File: src/rtl/serial_sub_pkg.sv
// rtl/serial_sub_pkg.sv - shared constants and FSM encoding for the serial subtractor
package serial_sub_pkg;

  localparam int DEFAULT_WIDTH = 8;

  typedef enum logic [1:0] {
    IDLE  = 2'd0,
    SHIFT = 2'd1,
    DONE  = 2'd2
  } state_t;

endpackage

File: src/rtl/full_subtractor.sv
// rtl/full_subtractor.sv - one-bit combinational full-subtractor cell
module full_subtractor (
  input  logic x,
  input  logic y,
  input  logic bi,
  output logic d,
  output logic bo
);

  assign d  = x ^ y ^ bi;
  assign bo = (~x & y) | (~(x ^ y) & bi);

endmodule

File: src/rtl/serial_subtractor.sv
// rtl/serial_subtractor.sv - bit-serial a - b - bin, LSB first, one bit per clock
// Optional signed-overflow output ovf enabled by defining SERIAL_SUB_OVF_EN.
module serial_subtractor
  import serial_sub_pkg::*;
#(
  parameter int WIDTH = DEFAULT_WIDTH
) (
  input  logic             clk,
  input  logic             rst,
  input  logic             start,
  input  logic [WIDTH-1:0] a,
  input  logic [WIDTH-1:0] b,
  input  logic             bin,
  output logic             busy,
  output logic             done,
  output logic [WIDTH-1:0] diff,
  output logic             bout
`ifdef SERIAL_SUB_OVF_EN
  ,
  output logic             ovf
`endif
);

  localparam int CW = $clog2(WIDTH);

  state_t           r_state;
  logic [WIDTH-1:0] r_a;
  logic [WIDTH-1:0] r_b;
  logic [WIDTH-1:0] r_res;
  logic             r_borrow;
  logic [CW-1:0]    r_cnt;
  logic             r_busy;
  logic             r_done;
  logic [WIDTH-1:0] r_diff;
  logic             r_bout;
`ifdef SERIAL_SUB_OVF_EN
  logic             r_a_msb;
  logic             r_b_msb;
  logic             r_ovf;
`endif

  logic w_d;
  logic w_bo;
  logic w_last;

  assign w_last = (r_cnt == CW'(WIDTH - 1));

  full_subtractor u_fs (
    .x  (r_a[0]),
    .y  (r_b[0]),
    .bi (r_borrow),
    .d  (w_d),
    .bo (w_bo)
  );

  // Operands shift right so bit 0 always feeds the cell; results enter at the MSB.
  always_ff @(posedge clk or posedge rst) begin
    if (rst) begin
      r_state  <= IDLE;
      r_a      <= '0;
      r_b      <= '0;
      r_res    <= '0;
      r_borrow <= 1'b0;
      r_cnt    <= '0;
      r_busy   <= 1'b0;
      r_done   <= 1'b0;
      r_diff   <= '0;
      r_bout   <= 1'b0;
`ifdef SERIAL_SUB_OVF_EN
      r_a_msb  <= 1'b0;
      r_b_msb  <= 1'b0;
      r_ovf    <= 1'b0;
`endif
    end else begin
      r_done <= 1'b0;
      case (r_state)
        IDLE: begin
          if (start) begin
            r_a      <= a;
            r_b      <= b;
            r_borrow <= bin;
            r_res    <= '0;
            r_cnt    <= '0;
            r_busy   <= 1'b1;
            r_state  <= SHIFT;
`ifdef SERIAL_SUB_OVF_EN
            r_a_msb  <= a[WIDTH-1];
            r_b_msb  <= b[WIDTH-1];
`endif
          end
        end
        SHIFT: begin
          r_a      <= r_a >> 1;
          r_b      <= r_b >> 1;
          r_borrow <= w_bo;
          r_res    <= {w_d, r_res[WIDTH-1:1]};
          r_cnt    <= r_cnt + 1'b1;
          if (w_last) begin
            r_state <= DONE;
            r_done  <= 1'b1;
            r_diff  <= {w_d, r_res[WIDTH-1:1]};
            r_bout  <= w_bo;
`ifdef SERIAL_SUB_OVF_EN
            r_ovf   <= (r_a_msb != r_b_msb) && (w_d != r_a_msb);
`endif
          end
        end
        DONE: begin
          r_busy  <= 1'b0;
          r_state <= IDLE;
        end
        default: begin
          r_busy  <= 1'b0;
          r_state <= IDLE;
        end
      endcase
    end
  end

  assign busy = r_busy;
  assign done = r_done;
  assign diff = r_diff;
  assign bout = r_bout;
`ifdef SERIAL_SUB_OVF_EN
  assign ovf  = r_ovf;
`endif

endmodule

File: config.mk
export PLATFORM = asap7
export DESIGN_NAME = serial_subtractor
export DESIGN_NICKNAME = d
export VERILOG_FILES = /design/src/rtl/serial_sub_pkg.sv /design/src/rtl/full_subtractor.sv /design/src/rtl/serial_subtractor.sv
export SDC_FILE = /design/constraint.sdc
export NUM_CORES = 1
export LEC_CHECK = 0
export ABC_AREA = 1
export BUFFER_PORTS_ARGS = -buffer_cell BUFx2_ASAP7_75t_R
export CAP_MARGIN = 20
export CORE_AREA = 1 1 10.5 11.6
export CORNER = TC
export CTS_CLUSTER_DIAMETER = 10
export DETAILED_ROUTE_END_ITERATION = 6
export DIE_AREA = 0 0 11.5 12.6
export GPL_ROUTABILITY_DRIVEN = 0
export SYNTH_ARGS = -nofsm -noshare
export SYNTH_HDL_FRONTEND = slang
export SYNTH_HIERARCHICAL = 1
export SYNTH_MINIMUM_KEEP_SIZE = 0
export SYNTH_SLANG_ARGS = --single-unit
File: constraint.sdc
# times in ps, capacitances in fF
create_clock -name clk -period 330 [get_ports clk]
set_input_delay 16.5 -clock clk [delete_from_list [all_inputs] [get_ports clk]]
set_output_delay 16.5 -clock clk [all_outputs]
set_load 1 [all_outputs]
==> impl_metrics.json, run 1 <==
{
  "coreArea_sq_um": 97.0,
  "cp_slowest_cell": "DFFASRHQNx1",
  "grtUsagem2_pct": 11.6,
  "async_flop_share_pct": 100,
  "synth-main-ff-cell": "DFFASRHQNx1",
  "crit_arrival_ps": 342,
  "holdWs_ps": 7.96,
  "syn_to_final_growth_pct": 27.3,
  "io_pins": 31,
  "cp-end-kind": "flop",
  "grt_pass1_vias": 2198,
  "cts_tree": "built",
  "dp.final_hpwl_um": 386,
  "powerDensity_mw_per_mm2": 18300,
  "post_drt_via_cell_ratio": 5.07,
  "firstDrtPassIters": 3,
  "drv_cap": 0,
  "grt_setup_unrepaired": "false",
  "die_w_um": 11.5,
  "antennaDiodeCount": 0,
  "leakagePower_uw": 0.0246,
  "drt-initial-drc-count": 28,
  "drc": 0,
  "finClkSkew_ps": 4.73,
  "tns_ps": 0,
  "synth_warnings": 33,
  "fp.dieH_um": 12.6,
  "grt_pass1_wl_um": 980,
  "setup_viol": 0,
  "hold_class": "in2reg",
  "row_count": 38,
  "cts_resized": 0,
  "finalNetCount": 361,
  "worstPathMaxFanout": 34,
  "hold_violations": 0,
  "gr-total-overflow": 0,
  "htree_levels": 2,
  "grt_max_degree": 41,
  "grt.busiest_layer": "M2",
  "clk_latency_ps": 53,
  "clock_tree.root_cell": "BUFx2",
  "cp_cell_sequence": "INVx4, NOR2x2, INVx3, OAI21x1, BUFx2, AOI21x1",
  "hold_buffers": 38,
  "status": "finished, final reports clean",
  "antenna_left": 0,
  "vdd_drop_max_mv": 4.70,
  "fillCellCount": 552,
  "port_buffers": 30,
  "clock-sinks": 40,
  "drive_gt1_share_pct": 27.0,
  "post-cts-setup-buffers": 0,
  "worst_pin_slew_ps": 147,
  "clk_path_buf_depth": 2,
  "max_stage_delay_ps": 88,
  "vias": 2116,
  "synthCells": 231,
  "pre_cts_ws_ps": 49.4,
  "path_clk_slew_ps": 35,
  "maxSlewViolCount": 0,
  "die-area_sq_um": 145,
  "syn-cell-area_sq_um": 33.3,
  "postLayoutSetupSlackWorst_ps": 24.0,
  "gr-usage-all-layers_pct": 5.16,
  "syn_area_per_cell_sq_um": 0.144,
  "synth_cell_type_count": 22,
  "wl_um": 555,
  "yosysSeqAreaShare_pct": 45.5,
  "fin_crit_sh_pct": 92.7,
  "min_period_ps": 306,
  "crit_required_ps": 366,
  "start_util_pct": 34.3,
  "routedWlPerCell_um": 1.33,
  "m3_usage_pct": 9.85,
  "synth-seq-cells": 40,
  "startpoint_type": "flop",
  "worstSetupPathType": "reg2reg",
  "cts_buffers": 5,
  "grt.m4_usage_pct": 1.45,
  "slew_headroom_pct": 54.1,
  "fmax_ghz": 3.27
}
critical path, delay by kind of cell, from the launching register on:
| family | cells | cell delay, ps |
|---|---|---|
| compound gates | 2 | 36 |
| flops | 1 | 88 |
| simple gates | 1 | 22 |
| buf+inv | 3 | 125 |
report_power, final:
part | switching, uW | internal (uW) | total [uW]
Combinational | 260 | 160 | 420
Clock | 44.6 | 31.4 | 76.0
Sequential | 50.2 | 231 | 281
through the flow:
stage	instance area, sq um	power (uW)	util (%)	std cells
after global placement	38.9	697	40.2	371
after floorplan	35.0	652	-	270
after CTS	42.4	785	43.7	417
after global routing	42.4	819	43.7	417
final	42.4	777	43.7	417
after detailed placement	38.9	700	40.2	371
state kept, by name (all words and copies together) (netlist names):
signal	count
diff	8
r_a	8
r_b	8
r_res	7
r_cnt	3
r_state	2
bout	1
busy	1
done	1
r_borrow	1
synth_stat cells (2+ instances only):
library cell	n	area share, %
BUFx6f	2	0.88
BUFx3	6	1.6
AOI21x1	16	5.6
DFFASRHQNx1	40	46
NAND2x1	32	8.4
INVx3	4	0.88
NOR2x1	31	8.1
INVx1	40	5.3
OAI21x1	17	6.0
NOR3x1	13	6.3
OAI22x1	7	3.1
NAND3x1	9	4.3
BUFx2	5	1.1
cells by family (layout without fill, tap and decap cells):
logic type	Yosys count	count (layout)	share of synthesized area, %
AND/OR/NAND/NOR	88	88	28.1
buffers and inverters	58	129	9.94
AO/OA/AOI/OAI	42	42	15.2
flip-flops	40	40	45.5
adder cells (fa/ha/maj)	1	1	0.613
other	1	40	0.131
XOR/XNOR	1	1	0.482
worst paths after layout:
| path | from | to | slack, ps | depth (start not counted) |
|---|---|---|---|---|
| max | r_state[1] | r_a[5] | 24 | 6 |
| min | b[7] | r_b[7] | 8 | 5 |
| max reg2reg | r_state[1] | r_a[5] | 24 | 6 |
| min reg2reg | r_res[7] | r_res[6] | 51 | 1 |
| max in group asynchronous | rst | r_res[3] | 282 | 4 |
| min in group asynchronous | rst | r_a[1] | 15 | 4 |
cells in the final DEF (no fill, tap or decap), drive strengths merged, types with 7 or more instances in the layout:
cell	instances
BUF	84
OAI21	17
DFFASRHQN	40
NAND3	9
AOI21	16
NOR3	13
OAI22	7
INV	45
NOR2	32
TIEHI	40
NAND2	32
cell type report:
| cell class | count | area [sq um] | share of cell area [%] |
|---|---|---|---|
| timing repair buffer | 76 | 5.66 | 13.3 |
| tap | 76 | 2.22 | 5.23 |
| inverter | 45 | 2.13 | 5.02 |
| multi-input combinational | 132 | 14.8 | 34.9 |
| tie | 40 | 1.75 | 4.13 |
| clock buffer | 8 | 0.685 | 1.62 |
| sequential | 40 | 15.2 | 35.8 |
metal layers:
layer  part of all wire [%]  vias to the layer above  wire length [um]
M2                       39                     1131               216
M5                      5.2                        0                29
M1                        -                      882                 -
M6                        0                        0                 0
M7                        0                        -                 0
M4                      6.1                       24                34
M3                       49                       79               274
Power figures use the tool's default switching activity.
==> run 2, diff against run 1 <==
- CORE_AREA: 1 1 10.5 11.6 -> 1 1 8.9 9.9
- CTS_CLUSTER_SIZE: default -> 20
- DIE_AREA: 0 0 11.5 12.6 -> 0 0 9.9 10.9
- PLACE_DENSITY: default -> 0.71
==> impl_metrics.json, run 2 (synthesis results as in run 1) <==
{
  "min_period_ps": 290,
  "grt.busiest_layer": "M2",
  "slew_headroom_pct": 55.6,
  "finClkSkew_ps": 4.76,
  "cts_tree": "built",
  "setup_viol": 0,
  "antennaDiodeCount": 0,
  "firstDrtPassIters": 4,
  "max_stage_delay_ps": 89,
  "port_buffers": 30,
  "tns_ps": 0,
  "dp.final_hpwl_um": 376,
  "drive_gt1_share_pct": 26.3,
  "crit_required_ps": 367,
  "grt_setup_unrepaired": "false",
  "cp-end-kind": "flop",
  "powerDensity_mw_per_mm2": 18600,
  "clock_tree.root_cell": "BUFx2",
  "die-area_sq_um": 108,
  "fp.dieH_um": 10.9,
  "io_pins": 31,
  "post_drt_via_cell_ratio": 5.48,
  "cts_resized": 0,
  "clk_latency_ps": 54,
  "post-cts-setup-buffers": 0,
  "gr-total-overflow": 0,
  "route.m4.wl_um": 40,
  "path_clk_slew_ps": 40,
  "worstSetupPathType": "reg2reg",
  "grt.m4_usage_pct": 2.07,
  "maxSlewViolCount": 0,
  "hold_class": "in2reg",
  "grtUsagem2_pct": 14.9,
  "fmax_ghz": 3.45,
  "status": "finished, final reports clean",
  "wl_um": 542,
  "leakagePower_uw": 0.0246,
  "fin_crit_sh_pct": 87.9,
  "crit_buf_inv": 3,
  "vdd_drop_max_mv": 5.82,
  "m3_length_um": 275,
  "drc": 0,
  "drv_cap": 0,
  "htree_levels": 2,
  "hold_violations": 0,
  "utilization_pct": 61.9,
  "crit_family": "buffers and inverters",
  "worstPathMaxFanout": 34,
  "grt_pass1_wl_um": 950,
  "antenna_left": 0,
  "coreArea_sq_um": 67.7,
  "m3_usage_pct": 13.5,
  "die_w_um": 9.90,
  "cp_slowest_cell": "DFFASRHQNx1",
  "vias": 2204,
  "cts_buffers": 5,
  "final_cell_mix": "BUFx2, INVx1, DFFASRHQNx1, TIEHIx1, NAND2x1",
  "fillCellCount": 380,
  "start_util_pct": 49.2,
  "gr-usage-all-layers_pct": 6.74,
  "clk_path_buf_depth": 2,
  "crit_arrival_ps": 327,
  "worst_pin_slew_ps": 142,
  "finalNetCount": 358,
  "grt_pass1_vias": 2111,
  "row_count": 32,
  "final_common_cell": "BUFx2",
  "drt-initial-drc-count": 25,
  "hold_buffers": 36,
  "clock-sinks": 40,
  "cp_cell_sequence": "INVx4, NOR2x2, INVx3, OAI21x1, BUFx2, AOI21x1",
  "startpoint_type": "flop",
  "routedWlPerCell_um": 1.35,
  "grt_max_degree": 41,
  "syn_to_final_growth_pct": 25.8,
  "wl_m2_um": 203
}
## run 2: worst register-to-register path: cells and delay by family (launching register included)
family                 cells  stage delay (ps)
AOI/OAI and AO/OA          2               52
buffers and inverters      3              113
DFF                        1               89
and+or+nand+nor            1               19
## run 2: path summary, 6_finish.rpt
kind	to	slack [ps]	start	cells past startpoint
worst max-delay path	r_a[6]	40	r_state[1]	6
worst min-delay path	r_borrow	0.4	start	4
worst max register to register	r_a[6]	40	r_state[1]	6
worst min register to register	r_res[1]	54	r_res[1]	1
max in group asynchronous	r_b[1]	283	rst	4
min in group asynchronous	diff[5]	12	rst	4
## run 2: power breakdown
group | internal [uW] | switching (uW)
Sequential | 230 | 51.3
Clock | 30.9 | 49.4
Combinational | 158 | 260
Total | 419 | 360
## run 2: through the flow
| stage | total power, uW | hold slack (ps) | worst slack, ps | instance area, sq um | cells |
|---|---|---|---|---|---|
| 6_report | 779 | 0.375 | 40.0 | 41.9 | 402 |
| 5_1_grt | 815 | 1.27 | 34.9 | 41.9 | 402 |
| 4_1_cts | 785 | 0.109 | 47.3 | 41.9 | 402 |
| 3_5_place_dp | 699 | 38.8 | 65.1 | 38.5 | 358 |
| 3_3_place_gp | 693 | 38.4 | 68.7 | 38.5 | 358 |
| 2_1_floorplan | 652 | 20.8 | 98.1 | 35.0 | 270 |
## run 2: cell type report
cell class	count	area [sq um]	share of cell area, %
sequential	40	15.2	36.2
inverter	45	2.13	5.08
tap	64	1.87	4.45
clock inverter	2	0.160	0.383
multi-input combinational	132	14.8	35.3
clock buffer	6	0.569	1.36
timing repair buffer	73	5.48	13.1
tie	40	1.75	4.18
## run 2: routing by layer
metal / share of wire, % / up-vias
M6: 0 / 0
M5: 4.1 / 0
M7: 0 / -
M4: 7.4 / 24
M3: 51 / 90
M2: 37 / 1214
M1: - / 876
==> run 3, diff against run 2 <==
- PLACE_DENSITY: 0.71 -> 0.73
- clock period: 330 -> 250 ps (I/O delays scaled with it)
==> impl_metrics.json, run 3 (synthesis results as in run 1) <==
{
  "post-cts-setup-buffers": 0,
  "start_util_pct": 49.2,
  "worst_pin_slew_ps": 147,
  "powerDensity_mw_per_mm2": 24800,
  "hold_class": "in2async",
  "fmax_ghz": 4.19,
  "die-area_sq_um": 108,
  "clk_path_buf_depth": 2,
  "r2r_slack_ps": 11,
  "setup_viol": 0,
  "gr-total-overflow": 0,
  "cp_slowest_cell": "DFFASRHQNx1",
  "utilization_pct": 63.5,
  "dp.final_hpwl_um": 386,
  "drt-initial-drc-count": 26,
  "slew_headroom_pct": 53.9,
  "io_pins": 31,
  "fin_crit_sh_pct": 95.5,
  "drive_gt1_share_pct": 28.4,
  "min_period_ps": 239,
  "crit_buf_inv": 4,
  "crit_arrival_ps": 275,
  "hold_violations": 1,
  "r2r_start": "r_state[1]",
  "max_stage_delay_ps": 78,
  "finalNetCount": 368,
  "cts_buffers": 5,
  "startpoint_type": "flop",
  "port_buffers": 30,
  "final_cell_mix": "BUFx2, INVx1, DFFASRHQNx1, TIEHIx1, NAND2x1",
  "drv_cap": 0,
  "maxSlewViolCount": 0,
  "worstPathMaxFanout": 12,
  "grt_pass1_wl_um": 947,
  "violations": "negative hold slack",
  "r2r_end": "r_a[6]",
  "vdd_drop_max_mv": 5.85,
  "wl_um": 542,
  "clock_tree.root_cell": "BUFx2",
  "row_count": 32,
  "gr-usage-all-layers_pct": 6.66,
  "final_common_cell": "BUFx2",
  "htree_levels": 2,
  "crit_family": "buffers and inverters",
  "coreArea_sq_um": 67.7,
  "path_clk_slew_ps": 39,
  "grt_pass1_vias": 2245,
  "clock-sinks": 40,
  "fp.dieH_um": 10.9,
  "wl_m2_um": 205,
  "firstDrtPassIters": 4,
  "rr_worst_depth": 7,
  "grt_setup_unrepaired": "false",
  "antennaDiodeCount": 0,
  "worstSetupPathType": "reg2reg",
  "tns_ps": 0,
  "status": "finished, violations left",
  "finClkSkew_ps": 5.14,
  "fillCellCount": 378,
  "syn_to_final_growth_pct": 28.9,
  "crit_required_ps": 287,
  "multi_input_area_sq_um": 14.8,
  "cp-end-kind": "flop",
  "holdWs_ps": -0.463,
  "die_w_um": 9.90,
  "grt_max_degree": 41,
  "register_area_sq_um": 15.2,
  "antenna_left": 0,
  "clk_latency_ps": 55,
  "route.m4.wl_um": 34,
  "post_drt_via_cell_ratio": 5.41,
  "vias": 2230,
  "routedWlPerCell_um": 1.32,
  "cp_cell_sequence": "INVx4, NOR2x2, INVx4, BUFx3, OAI21x1, BUFx2, AOI21x1",
  "drc": 0,
  "cp_common_cell": "INVx4",
  "cts_tree": "built",
  "m3_length_um": 275,
  "leakagePower_uw": 0.0263
}
==> run 3: worst reg2reg max path: stages (launching register included) <==
cell and delay (ps):
DFFASRHQNx1 78, INVx4 24, NOR2x2 18, INVx4 24, BUFx3 32, OAI21x1 13, BUFx2 21, AOI21x1 11
==> run 3: worst max path at each step <==
stage / start / to / slack, ps / depth (start not counted)
floorplan: r_state[1] / r_a[6] / 18 / 6
global placement: r_state[0] / r_a[0] / 25 / 6
detailed placement: r_state[0] / r_a[0] / 26 / 6
CTS: r_state[1] / r_a[6] / 7 / 7
global route: r_state[1] / r_a[6] / 4 / 7
finish: r_state[1] / r_a[6] / 11 / 7
==> run 3: layer usage <==
| metal | part of all wire, % | global-route usage [%] | vias to the layer above |
|---|---|---|---|
| M4 | 6.3 | 1.81 | 28 |
| M2 | 38 | 14.6 | 1223 |
| M5 | 5.0 | 2.84 | 0 |
| M6 | 0 | 0 | 0 |
| M7 | 0 | 0 | - |
| M3 | 51 | 13.4 | 83 |
| M1 | - | - | 896 |
==> run 3: where the power goes <==
part           leakage (uW)  internal, uW  total, uW  switching, uW
clock              0.000827          40.8        106           65.5
combinational        0.0187           236        593            357
sequential          0.00672           304        365           61.2
==> run 3: through the flow <==
| step | power [uW] | instance area (sq um) | setup WS (ps) | std cells | hold slack (ps) |
|---|---|---|---|---|---|
| 5_1_grt | 1110 | 42.9 | 3.91 | 412 | 0.387 |
| 3_3_place_gp | 944 | 39.4 | 25.2 | 366 | 34.6 |
| 3_5_place_dp | 950 | 39.4 | 26.1 | 366 | 34.7 |
| 6_report | 1060 | 42.9 | 11.3 | 412 | -0.463 |
| 4_1_cts | 1070 | 42.9 | 7.04 | 412 | 1.24 |
| 2_1_floorplan | 860 | 35.0 | 18.1 | 270 | 16.8 |
==> run 3: timing repair <==
action	CTS	global route
hold endpoints to repair	57	0
hold buffers	38	0
resized for setup	0	1
setup endpoints to repair	0	2
==> run 3: cell type report <==
type	count	share of cell area [%]
Clock buffer	6	1.32
Clock inverter	2	0.374
Inverter	45	4.99
Multi-Input combinational cell	132	34.4
Sequential cell	40	35.3
Tap cell	64	4.35
Tie cell	40	4.07
Timing Repair Buffer	83	15.1
